`src/rtl/output_port_scheduler.sv`:
```
// Round-robin, credit-gated scheduler for one router output port with optional packet locking.
// Define SCHED_PKT_LOCK_EN to hold a grant from head to tail; otherwise arbitration is per flit.
module output_port_scheduler #(
    parameter int NUM_REQ     = 4,
    parameter int IDX_W       = 2,
    parameter int CREDIT_W    = 3,
    parameter int MAX_CREDITS = 4
) (
    input  logic                clk,
    input  logic                reset,
    input  logic [NUM_REQ-1:0]  req,
    input  logic [NUM_REQ-1:0]  tail,
    input  logic                credit_return,
    output logic [NUM_REQ-1:0]  grant,
    output logic [IDX_W-1:0]    grant_idx,
    output logic                send_out,
    output logic [CREDIT_W-1:0] credits,
    output logic                credit_ovf
);

    localparam logic [CREDIT_W-1:0] MAXC = CREDIT_W'(MAX_CREDITS);

    typedef enum logic {S_IDLE, S_LOCKED} state_t;

    state_t              r_state, w_state_next;
    logic [IDX_W-1:0]    r_rr_ptr, w_rr_ptr_next;
    logic [IDX_W-1:0]    r_owner, w_owner_next;
    logic [CREDIT_W-1:0] r_credits, w_credits_next;
    logic                r_ovf, w_ovf_next;

    logic [NUM_REQ-1:0]  w_grant;
    logic [IDX_W-1:0]    w_idx;
    logic [IDX_W-1:0]    w_idx_inc;
    logic                w_found;
    logic                w_send;
    logic                w_is_tail;

    // Two passes give the rotating priority: indices at/after rr_ptr first, then the wrapped ones.
    always_comb begin
        w_grant = '0;
        w_idx   = '0;
        w_found = 1'b0;
        if (!reset && r_credits != '0) begin
            if (r_state == S_LOCKED) begin
                for (int i = 0; i < NUM_REQ; i++) begin
                    if (int'(r_owner) == i && req[i]) begin
                        w_grant[i] = 1'b1;
                        w_idx      = IDX_W'(i);
                    end
                end
            end else begin
                for (int i = 0; i < NUM_REQ; i++) begin
                    if (!w_found && req[i] && i >= int'(r_rr_ptr)) begin
                        w_found    = 1'b1;
                        w_grant[i] = 1'b1;
                        w_idx      = IDX_W'(i);
                    end
                end
                for (int i = 0; i < NUM_REQ; i++) begin
                    if (!w_found && req[i] && i < int'(r_rr_ptr)) begin
                        w_found    = 1'b1;
                        w_grant[i] = 1'b1;
                        w_idx      = IDX_W'(i);
                    end
                end
            end
        end
    end

    assign w_send    = |w_grant;
    assign w_idx_inc = (w_idx == IDX_W'(NUM_REQ - 1)) ? '0 : w_idx + IDX_W'(1);

`ifdef SCHED_PKT_LOCK_EN
    assign w_is_tail = |(w_grant & tail);
`else
    // Without locking every flit closes its own packet.
    logic w_unused_tail;
    assign w_is_tail     = 1'b1;
    assign w_unused_tail = ^tail;
`endif

    always_comb begin
        w_state_next   = r_state;
        w_rr_ptr_next  = r_rr_ptr;
        w_owner_next   = r_owner;
        w_credits_next = r_credits;
        w_ovf_next     = r_ovf;
        if (w_send) begin
            if (w_is_tail) begin
                w_rr_ptr_next = w_idx_inc;
                w_state_next  = S_IDLE;
            end else begin
                w_owner_next = w_idx;
                w_state_next = S_LOCKED;
            end
        end
        unique case ({w_send, credit_return})
            2'b10: w_credits_next = r_credits - CREDIT_W'(1);
            2'b01: begin
                if (r_credits == MAXC) w_ovf_next = 1'b1;
                else                   w_credits_next = r_credits + CREDIT_W'(1);
            end
            default: w_credits_next = r_credits;
        endcase
    end

    always_ff @(posedge clk) begin
        if (reset) begin
            r_state   <= S_IDLE;
            r_rr_ptr  <= '0;
            r_owner   <= '0;
            r_credits <= MAXC;
            r_ovf     <= 1'b0;
        end else begin
            r_state   <= w_state_next;
            r_rr_ptr  <= w_rr_ptr_next;
            r_owner   <= w_owner_next;
            r_credits <= w_credits_next;
            r_ovf     <= w_ovf_next;
        end
    end

    assign grant      = w_grant;
    assign grant_idx  = w_idx;
    assign send_out   = w_send;
    assign credits    = r_credits;
    assign credit_ovf = r_ovf;

endmodule
```
`config.mk`:
```
export PLATFORM = asap7
export DESIGN_NAME = output_port_scheduler
export DESIGN_NICKNAME = d
export VERILOG_FILES = /design/src/rtl/output_port_scheduler.sv
export SDC_FILE = /design/constraint.sdc
export NUM_CORES = 1
export LEC_CHECK = 0
export BUFFER_PORTS_ARGS = -buffer_cell BUFx2_ASAP7_75t_R
export CAP_MARGIN = 20
export CORE_UTILIZATION = 45
export CORNER = BC
export CTS_CLUSTER_DIAMETER = 30
export DETAILED_ROUTE_END_ITERATION = 10
export GPL_ROUTABILITY_DRIVEN = 0
export PLACE_DENSITY = 0.84
export SLEW_MARGIN = 20
export SYNTH_ARGS = -nofsm -noshare
export SYNTH_HDL_FRONTEND = slang
export SYNTH_SLANG_ARGS = --single-unit
```
`constraint.sdc`:
```
# times in ps, capacitances in fF
create_clock -name clk -period 525 [get_ports clk]
set_clock_uncertainty 10 [all_clocks]
set_input_delay 0 -clock clk [delete_from_list [all_inputs] [get_ports clk]]
set_output_delay 0 -clock clk [all_outputs]
set_load 1 [all_outputs]
```
`asap7_excerpts/config.mk`:
```
# Some lines of asap7/config.mk
# A value set with ?= is a default, which the design's own settings replace.
export DONT_USE_CELLS          = *x1p*_ASAP7* *xp*_ASAP7*
export DONT_USE_CELLS          += SDF* ICG*
export IO_PLACER_H             ?= M4
export IO_PLACER_V             ?= M5
export MIN_ROUTING_LAYER       ?= M2
export MIN_CLK_ROUTING_LAYER   ?= M4
export MAX_ROUTING_LAYER       ?= M7
```
`asap7_excerpts/tech.lef`:
```
# Some lines of asap7/lef/asap7_tech_1x_201209.lef
LAYER M1
  TYPE ROUTING ;
  DIRECTION VERTICAL ;
  PITCH 0.036 ;
  WIDTH 0.018 ;
END M1
LAYER M2
  TYPE ROUTING ;
  DIRECTION HORIZONTAL ;
  WIDTH 0.018 ;
  PITCH 0.045 0.036 ;
END M2
LAYER M3
  TYPE ROUTING ;
  DIRECTION VERTICAL ;
  PITCH 0.036 ;
  WIDTH 0.018 ;
END M3
LAYER M4
  TYPE ROUTING ;
  DIRECTION HORIZONTAL ;
  PITCH 0.048 ;
  WIDTH 0.024 ;
END M4
LAYER M5
  TYPE ROUTING ;
  DIRECTION VERTICAL ;
  PITCH 0.048 ;
  WIDTH 0.024 ;
END M5
LAYER M6
  TYPE ROUTING ;
  DIRECTION HORIZONTAL ;
  PITCH 0.064 ;
  WIDTH 0.032 ;
END M6
LAYER M7
  TYPE ROUTING ;
  DIRECTION VERTICAL ;
  PITCH 0.064 ;
  WIDTH 0.032 ;
  TYPE ROUTING ;
  DIRECTION VERTICAL ;
END M7
# Some lines of asap7/lef/asap7sc7p5t_28_R_1x_220121a.lef
SITE asap7sc7p5t
  CLASS CORE ;
  SIZE 0.054 BY 0.270 ;
END asap7sc7p5t
```
`asap7_excerpts/setRC.tcl`:
```
# Some lines of asap7/setRC.tcl
# kohm/um and fF/um, for estimates until the routed wires are extracted.
set_layer_rc -layer M2 -resistance 4.62311E-02 -capacitance 1.84542E-01
set_layer_rc -layer M3 -resistance 3.63251E-02 -capacitance 1.53955E-01
set_layer_rc -layer M4 -resistance 2.03083E-02 -capacitance 1.89434E-01
set_layer_rc -layer M5 -resistance 1.93005E-02 -capacitance 1.71593E-01
set_layer_rc -layer M6 -resistance 1.18619E-02 -capacitance 1.76146E-01
set_layer_rc -layer M7 -resistance 1.25311E-02 -capacitance 1.47030E-01
set_wire_rc -signal -resistance 3.23151E-02 -capacitance 1.73323E-01
set_wire_rc -clock -resistance 5.13971E-02 -capacitance 1.44549E-01
```
`asap7_excerpts/cells.lib`:
```
/* Parts of the Liberty data used for synthesis and timing (excerpt, values as in the source). It
   holds, for a selection of cell families, the type with the most total area after synthesis. It
   also covers part of the worst setup path after layout. Some of that path's arcs have their delay
   table, in full. Of an arc's conditions, only those that set its delay on the path are kept. All
   files have the units and conditions of the first. Everything else is left out. */
/* asap7/lib/NLDM/asap7sc7p5t_AO_RVT_FF_nldm_211120.lib.gz */
library (asap7sc7p5t_AO_RVT_FF_nldm_211120) {
  delay_model : table_lookup;
  capacitive_load_unit (1,ff);
  leakage_power_unit : "1pW";
  time_unit : "1ps";
  voltage_unit : "1V";
  nom_temperature : 0;
  nom_voltage : 0.77;
  operating_conditions (PVT_0P77V_0C) {
    process : 1;
    temperature : 0;
    voltage : 0.77;
  }
  lu_table_template (delay_template_7x7_x1) {
    variable_1 : input_net_transition;
    variable_2 : total_output_net_capacitance;
  }
  cell (AO21x1_ASAP7_75t_R) {
    area : 0.08748;
    leakage_power () {
      value : 82.0151;
    }
    pin (Y) {
      direction : output;
      function : "(A1 * A2) + (B)";
    }
    pin (A1) {
      direction : input;
      capacitance : 0.620008;
      rise_capacitance : 0.620008;
      fall_capacitance : 0.611597;
    }
    pin (A2) {
      direction : input;
      capacitance : 0.634173;
      rise_capacitance : 0.634173;
      fall_capacitance : 0.634001;
    }
    pin (B) {
      direction : input;
      capacitance : 0.634463;
      rise_capacitance : 0.626818;
      fall_capacitance : 0.634463;
    }
  }
  cell (AOI21x1_ASAP7_75t_R) {
    area : 0.11664;
    pin (Y) {
      direction : output;
      function : "(!A1 * !B) + (!A2 * !B)";
      timing () {
        related_pin : "A1";
        timing_sense : negative_unate;
        timing_type : combinational;
        cell_fall (delay_template_7x7_x1) {
          index_1 ("5, 10, 20, 40, 80, 160, 320");
          index_2 ("0.36, 0.72, 1.44, 2.88, 5.76, 11.52, 23.04");
          values ( \
            "5.51302, 6.27538, 7.81533, 10.717, 16.4825, 28.006, 50.8797", \
            "6.77372, 7.69023, 9.24866, 12.1756, 17.986, 29.4438, 52.3248", \
            "8.44254, 9.59539, 11.6772, 15.1407, 21.0177, 32.4802, 55.4342", \
            "10.4824, 11.9973, 14.7353, 19.315, 26.7816, 38.7361, 61.7303", \
            "13.1093, 15.0136, 18.5546, 24.4104, 34.1951, 49.7309, 74.2689", \
            "16.2209, 18.8144, 23.2146, 30.9291, 43.7946, 63.9627, 95.6894", \
            "19.7663, 23.1971, 29.0165, 39.1292, 55.4806, 82.2676, 123.431" \
          );
        }
      }
    }
    pin (A1) {
      direction : input;
      capacitance : 1.23979;
      rise_capacitance : 1.22328;
      fall_capacitance : 1.23979;
    }
    pin (A2) {
      direction : input;
      capacitance : 1.08977;
      rise_capacitance : 1.08884;
      fall_capacitance : 1.08977;
    }
    pin (B) {
      direction : input;
      capacitance : 1.24162;
      rise_capacitance : 1.24162;
      fall_capacitance : 1.23913;
    }
  }
}
/* asap7/lib/NLDM/asap7sc7p5t_INVBUF_RVT_FF_nldm_220122.lib.gz */
library (asap7sc7p5t_INVBUF_RVT_FF_nldm_211120) {
  cell (BUFx6f_ASAP7_75t_R) {
    area : 0.1458;
    leakage_power () {
      value : 260.93;
    }
    pin (Y) {
      direction : output;
      function : "A";
    }
    pin (A) {
      direction : input;
      capacitance : 1.33316;
      rise_capacitance : 1.33316;
      fall_capacitance : 1.32962;
    }
  }
  cell (INVx1_ASAP7_75t_R) {
    area : 0.04374;
    leakage_power () {
      value : 32.6162;
    }
    pin (Y) {
      direction : output;
      function : "!A";
    }
    pin (A) {
      direction : input;
      capacitance : 0.683716;
      rise_capacitance : 0.683678;
      fall_capacitance : 0.683716;
    }
  }
}
/* asap7/lib/NLDM/asap7sc7p5t_SIMPLE_RVT_FF_nldm_211120.lib.gz */
library (asap7sc7p5t_SIMPLE_RVT_FF_nldm_250407) {
  lu_table_template (delay_template_7x7) {
    variable_1 : input_net_transition;
    variable_2 : total_output_net_capacitance;
  }
  cell (FAx1_ASAP7_75t_R) {
    area : 0.20412;
    pin (CON) {
      direction : output;
      function : "(!A * !B) + (!A * !CI) + (!B * !CI)";
      timing () {
        related_pin : "CI";
        timing_sense : negative_unate;
        timing_type : combinational;
        when : "(A * !B)";
        cell_fall (delay_template_7x7) {
          index_1 ("5, 10, 20, 40, 80, 160, 320");
          index_2 ("0.72, 1.44, 2.88, 5.76, 11.52, 23.04, 46.08");
          values ( \
            "10.9892, 14.0294, 19.9788, 31.7355, 55.1373, 101.879, 195.346", \
            "12.4386, 15.5025, 21.48, 33.2613, 56.6808, 103.44, 196.913", \
            "15.3452, 18.5059, 24.4997, 36.3204, 59.7828, 106.553, 200.036", \
            "19.2568, 23.4233, 30.4684, 42.4802, 65.9482, 112.765, 206.252", \
            "24.2047, 29.6151, 38.8998, 53.9053, 78.3794, 125.249, 218.742", \
            "30.1801, 37.2975, 49.3791, 69.267, 100.411, 150.234, 243.798", \
            "37.2115, 46.3424, 62.2412, 88.3059, 129.615, 193.806, 293.949" \
          );
        }
      }
    }
    pin (SN) {
      direction : output;
      function : "(A * B * !CI) + (A * !B * CI) + (!A * B * CI) + (!A * !B * !CI)";
    }
    pin (A) {
      direction : input;
      capacitance : 2.04328;
      rise_capacitance : 2.04328;
      fall_capacitance : 2.0414;
    }
    pin (B) {
      direction : input;
      capacitance : 2.24198;
      rise_capacitance : 2.23871;
      fall_capacitance : 2.24198;
    }
    pin (CI) {
      direction : input;
      capacitance : 1.65129;
      rise_capacitance : 1.64904;
      fall_capacitance : 1.65129;
    }
  }
  cell (NAND2x1_ASAP7_75t_R) {
    area : 0.08748;
    cell_leakage_power : 73.0228;
    leakage_power () {
      value : 73.0228;
    }
    pin (Y) {
      direction : output;
      function : "(!A) + (!B)";
      timing () {
        related_pin : "A";
        timing_sense : negative_unate;
        timing_type : combinational;
        cell_rise (delay_template_7x7) {
          index_1 ("5, 10, 20, 40, 80, 160, 320");
          index_2 ("0.72, 1.44, 2.88, 5.76, 11.52, 23.04, 46.08");
          values ( \
            "7.75494, 9.7572, 13.6493, 21.2951, 36.4812, 66.7706, 127.311", \
            "9.39398, 11.4082, 15.3268, 23.0008, 38.2052, 68.507, 129.047", \
            "12.2943, 14.6909, 18.764, 26.4519, 41.6977, 72.0438, 132.584", \
            "16.4925, 19.5726, 24.8797, 33.49, 48.736, 79.0879, 139.679", \
            "22.6271, 26.6672, 33.6571, 44.9163, 62.784, 93.2773, 153.858", \
            "31.9254, 37.2873, 46.4897, 61.2265, 84.8613, 121.191, 182.38", \
            "47.13, 54.009, 65.6682, 85.2453, 116.418, 164.373, 238.201" \
          );
        }
      }
    }
    pin (A) {
      direction : input;
      capacitance : 1.07898;
      rise_capacitance : 1.07898;
      fall_capacitance : 1.04531;
    }
    pin (B) {
      direction : input;
      capacitance : 1.08055;
      rise_capacitance : 1.07894;
      fall_capacitance : 1.08055;
    }
  }
}
/* asap7/lib/NLDM/asap7sc7p5t_SEQ_RVT_FF_nldm_220123.lib */
library (asap7sc7p5t_SEQ_RVT_FF_nldm_220123) {
  cell (DFFHQNx1_ASAP7_75t_R) {
    area : 0.2916;
    leakage_power () {
      value : 150.698;
    }
    pin (QN) {
      direction : output;
      function : "IQN";
    }
    pin (CLK) {
      direction : input;
      capacitance : 0.52201;
      rise_capacitance : 0.517449;
      fall_capacitance : 0.52201;
    }
    pin (D) {
      direction : input;
      capacitance : 0.62135;
      rise_capacitance : 0.62135;
      fall_capacitance : 0.619256;
    }
    ff (IQN,IQNN) {
      clocked_on : "CLK";
      next_state : "!D";
    }
  }
}
```
Use of the excerpt's cells after synthesis:

Instances and area
* DFFHQNx1: count 6, area of all instances 1.750 um2
* AO21x1: count 10, area of all instances 0.875 um2
* AOI21x1: count 7, area of all instances 0.816 um2
* BUFx6f: count 4, area of all instances 0.583 um2
* NAND2x1: count 6, area of all instances 0.525 um2
* INVx1: count 10, area of all instances 0.437 um2
* FAx1: count 1, area of all instances 0.204 um2
* other types (17): count 33, area of all instances 3.353 um2
* total: count 77, area of all instances 8.544 um2

Cell delays on the worst setup path of the routed design:

With extracted wires. A load is pins plus wire; the timer also models wire resistance, so a delay can differ from the table's value at that load.

* path type: register to register
* clock arrival at the launching flip-flop: 26.1 ps

Arc by arc
* DFFHQNx1: timing arc CLK -> QN, edge in and out rise -> rise, input wire delay 0.0 ps, input transition 9.5 ps, load capacitance 7.31 fF, cell delay 56.8 ps
* INVx1: timing arc A -> Y, edge in and out rise -> fall, input wire delay 1.2 ps, input transition 52.6 ps, load capacitance 4.10 fF, cell delay 24.3 ps
* OA22x2: timing arc B1 -> Y, edge in and out fall -> fall, input wire delay 0.2 ps, input transition 32.7 ps, load capacitance 1.44 fF, cell delay 24.9 ps
* OAI22x1: timing arc A2 -> Y, edge in and out fall -> rise, input wire delay 0.1 ps, input transition 9.6 ps, load capacitance 3.52 fF, cell delay 16.1 ps
* AOI21x1: timing arc A1 -> Y, edge in and out rise -> fall, input wire delay 0.3 ps, input transition 32.1 ps, load capacitance 3.41 fF, cell delay 18.8 ps
* AND3x2: timing arc C -> Y, edge in and out fall -> fall, input wire delay 0.5 ps, input transition 25.0 ps, load capacitance 3.00 fF, cell delay 21.4 ps
* INVx1: timing arc A -> Y, edge in and out fall -> rise, input wire delay 0.2 ps, input transition 10.9 ps, load capacitance 1.76 fF, cell delay 9.8 ps
* FAx1: timing arc CI -> CON, edge in and out rise -> fall, input wire delay 0.2 ps, input transition 13.5 ps, load capacitance 1.91 fF, cell delay 18.5 ps
* OR4x1: timing arc A -> Y, edge in and out fall -> fall, input wire delay 0.1 ps, input transition 28.9 ps, load capacitance 1.94 fF, cell delay 32.1 ps
* NAND2x1: timing arc A -> Y, edge in and out fall -> rise, input wire delay 0.2 ps, input transition 16.9 ps, load capacitance 0.62 fF, cell delay 11.1 ps
* OA21x2: timing arc A1 -> Y, edge in and out rise -> rise, input wire delay 0.0 ps, input transition 11.3 ps, load capacitance 0.74 fF, cell delay 16.4 ps

* arrival: 279.3 ps
* data required time: 533.9 ps
* path slack: 254.6 ps

==> out/qor.txt <==
Most common flop cell mapped by yosys: DFFHQNx1
Clock Tree Root: BUFx2
Vias in the first global route: 687
Fin crit period: 270.4 ps
Final hold vios: 0
Post-CTS setup buffers: 0
Max_cap viols: 0
DR iter-0 viols: 1
Global route total overflow: 0
Yosys warning total: 1
Die Y: 6.357 um
Most frequent cells after synthesis: AO21x1 (10), INVx1 (10), AOI21x1 (7)
Share of cells above drive strength 1: 43.30%
Nature of the critical path endpoint: flip-flop
Post-route ant nets: 0
Required @ worst endpoint: 534 ps
Final Power: 0.09965 mW
Hold Slack: 8.728 ps
Sequential share of power: 30.1%
Largest net degree at the start of global routing: 9
Post-Syn Area: 8.544 um^2
CTS tree: done
Via-to-Cell Ratio: 5.661
CTS clock-pin slew for the worst setup and hold paths: 9 ps
Core Area: 17.50 um^2
Initial Utilization: 48.83%
Diodes inserted: 0
Final Slew Violations: 0
TritonCTS Buffers: 3
Final TNS setup: 0 ps
Leakage power: 6.314 nW
# IOs: 22
Die Wd: 6.357 um
H-Tree Depth: 1
Switching Fraction: 39.62%
Later-pin clock latency in the skew report: 26 ps
Syn_area_per_cell: 0.1110 um^2
Sequential cell area fraction in the yosys report: 20.48%
Final Setup Violations: 0
Relative max-transition margin: 83.57%
Filler cells: 100
TritonRoute pass-1 iters: 3
CP arrival: 279 ps
P_int: 0.06017 mW
Nets@finish: 111
Outcome: completed
DIE AREA: 40.41 um^2
Final worst slack: 254.6 ps
Synth area leader: DFFHQNx1
RSZ-0062 raised after global routing: no
DRT Wirelength: 150 um
Post-Place Setup Slack: 252.5 ps
DRC Markers: 0
Dpl cells: 119
Achievable frequency: 3698 MHz
Pwr Density: 9427 mW/mm^2
Vias: 719
Share of Yosys cell area claimed by the top area cell type: 20.48%
Syn_nets: 89
Clk pwr share: 13.7%
Yosys cell types: 24
Site row count: 15
VDD IR max: 2.930 mV
Critical path peak fanout: 8
Final period util: 51.50%
Worst Hold Class: input pin to flip-flop
Clock buffer depth: 2
CP Launch Type: flip-flop
Post-CTS resize count: 0
Port-buffer cells: 17
Total GRT Usage: 5.051%
Most area-consuming cells after synthesis: DFFHQNx1 (20%), AO21x1 (10%), AOI21x1 (9.6%)
Worst Max-Slew Pin Slew: 52.58 ps
Synth async-reset ratio: 0%
Yosys reg bits: 6
Placed wire-length estimate: 123.3 um
Global-route wire length before repair: 265 um
CTS Sinks: 6
Wire per inst: 1.181 um
Psw: 0.03948 mW
Non-Filler Instances: 127
Comb pwr share: 56.2%
CP Class: flip-flop to flip-flop
CTS Hold Bufs: 5
Mapped Cells: 77
Area Growth Syn to Fin: 23.72%
## worst max-delay path, stage by stage, from the launching register on
cell      delay [ps]
DFFHQNx1          57
INVx1             24
OA22x2            25
OAI22x1           16
AOI21x1           19
AND3x2            21
INVx1             10
FAx1              18
OR4x1             32
NAND2x1           11
OA21x2            16
## final timing paths
path	from	endpoint	slack (ps)	depth (start not counted)
max	r_rr_ptr[1]$_SDFFE_PP0P_	credits[2]$_SDFFE_PP1P_	255	10
min reg2reg	credit_ovf$_SDFFE_PP0P_	credit_ovf$_SDFFE_PP0P_	37	2
max reg2reg	r_rr_ptr[1]$_SDFFE_PP0P_	credits[2]$_SDFFE_PP1P_	255	10
min	req[1]	r_rr_ptr[1]$_SDFFE_PP0P_	9	5
## layout by cell type, fill, tap and decap left out, drive strengths merged, types with 2 or more instances in the layout
| master | instances |
|---|---|
| OR2 | 2 |
| OA211 | 2 |
| OAI21 | 3 |
| AND4 | 3 |
| OA21 | 4 |
| AND3 | 2 |
| INV | 11 |
| AND2 | 4 |
| AOI21 | 7 |
| OR3 | 5 |
| DFFHQN | 6 |
| AO21 | 11 |
| NAND2 | 7 |
| BUF | 25 |
## flip-flops by register name, indices dropped and copies added (netlist names)
signal      count
credits         3
r_rr_ptr        2
credit_ovf      1
## stage by stage
step                      instance area (um^2)  util, %
after global placement                   9.987    57.08
after floorplan                          8.544        -
after global routing                     10.57    60.42
after detailed placement                 9.987    57.08
after CTS                                10.57    60.42
final                                    10.57    60.42
## kinds of logic (layout without fill, tap and decap cells)
logic type                 count (synthesis)  after routing  share of synthesized area [%]
AOI/OAI and AO/OA                         29             29                          36.01
adders and majority gates                  1              1                          2.389
buffers and inverters                     16             36                          13.99
DFF                                        6              6                          20.48
and+or+nand+nor                           25             25                          27.13
## metal layers
metal  global-route usage (%)  wire, um
M3                      9.697        73
M4                      1.237        10
M7                          0         0
M5                      3.372        10
M2                      10.43        56
M6                          0         0
## layout make-up
type	count	area [um^2]	area share (%)
repair buffers	22	1.604	15.17
well taps	30	0.8748	8.276
multi-input cells	55	5.599	52.97
clock buffers	3	0.2187	2.069
flip-flops and latches	6	1.750	16.55
inverters	11	0.5249	4.966
## power by group through the flow
stage | clock network (mW) | registers (mW) | logic [mW]
after floorplan | 0 | 0.0280 | 0.0502
after global placement | 0 | 0.0303 | 0.0546
after detailed placement | 0 | 0.0303 | 0.0552
after CTS | 0.0139 | 0.0300 | 0.0563
after global routing | 0.0142 | 0.0304 | 0.0588
final | 0.0136 | 0.0300 | 0.0560
Power figures use the tool's default switching activity.
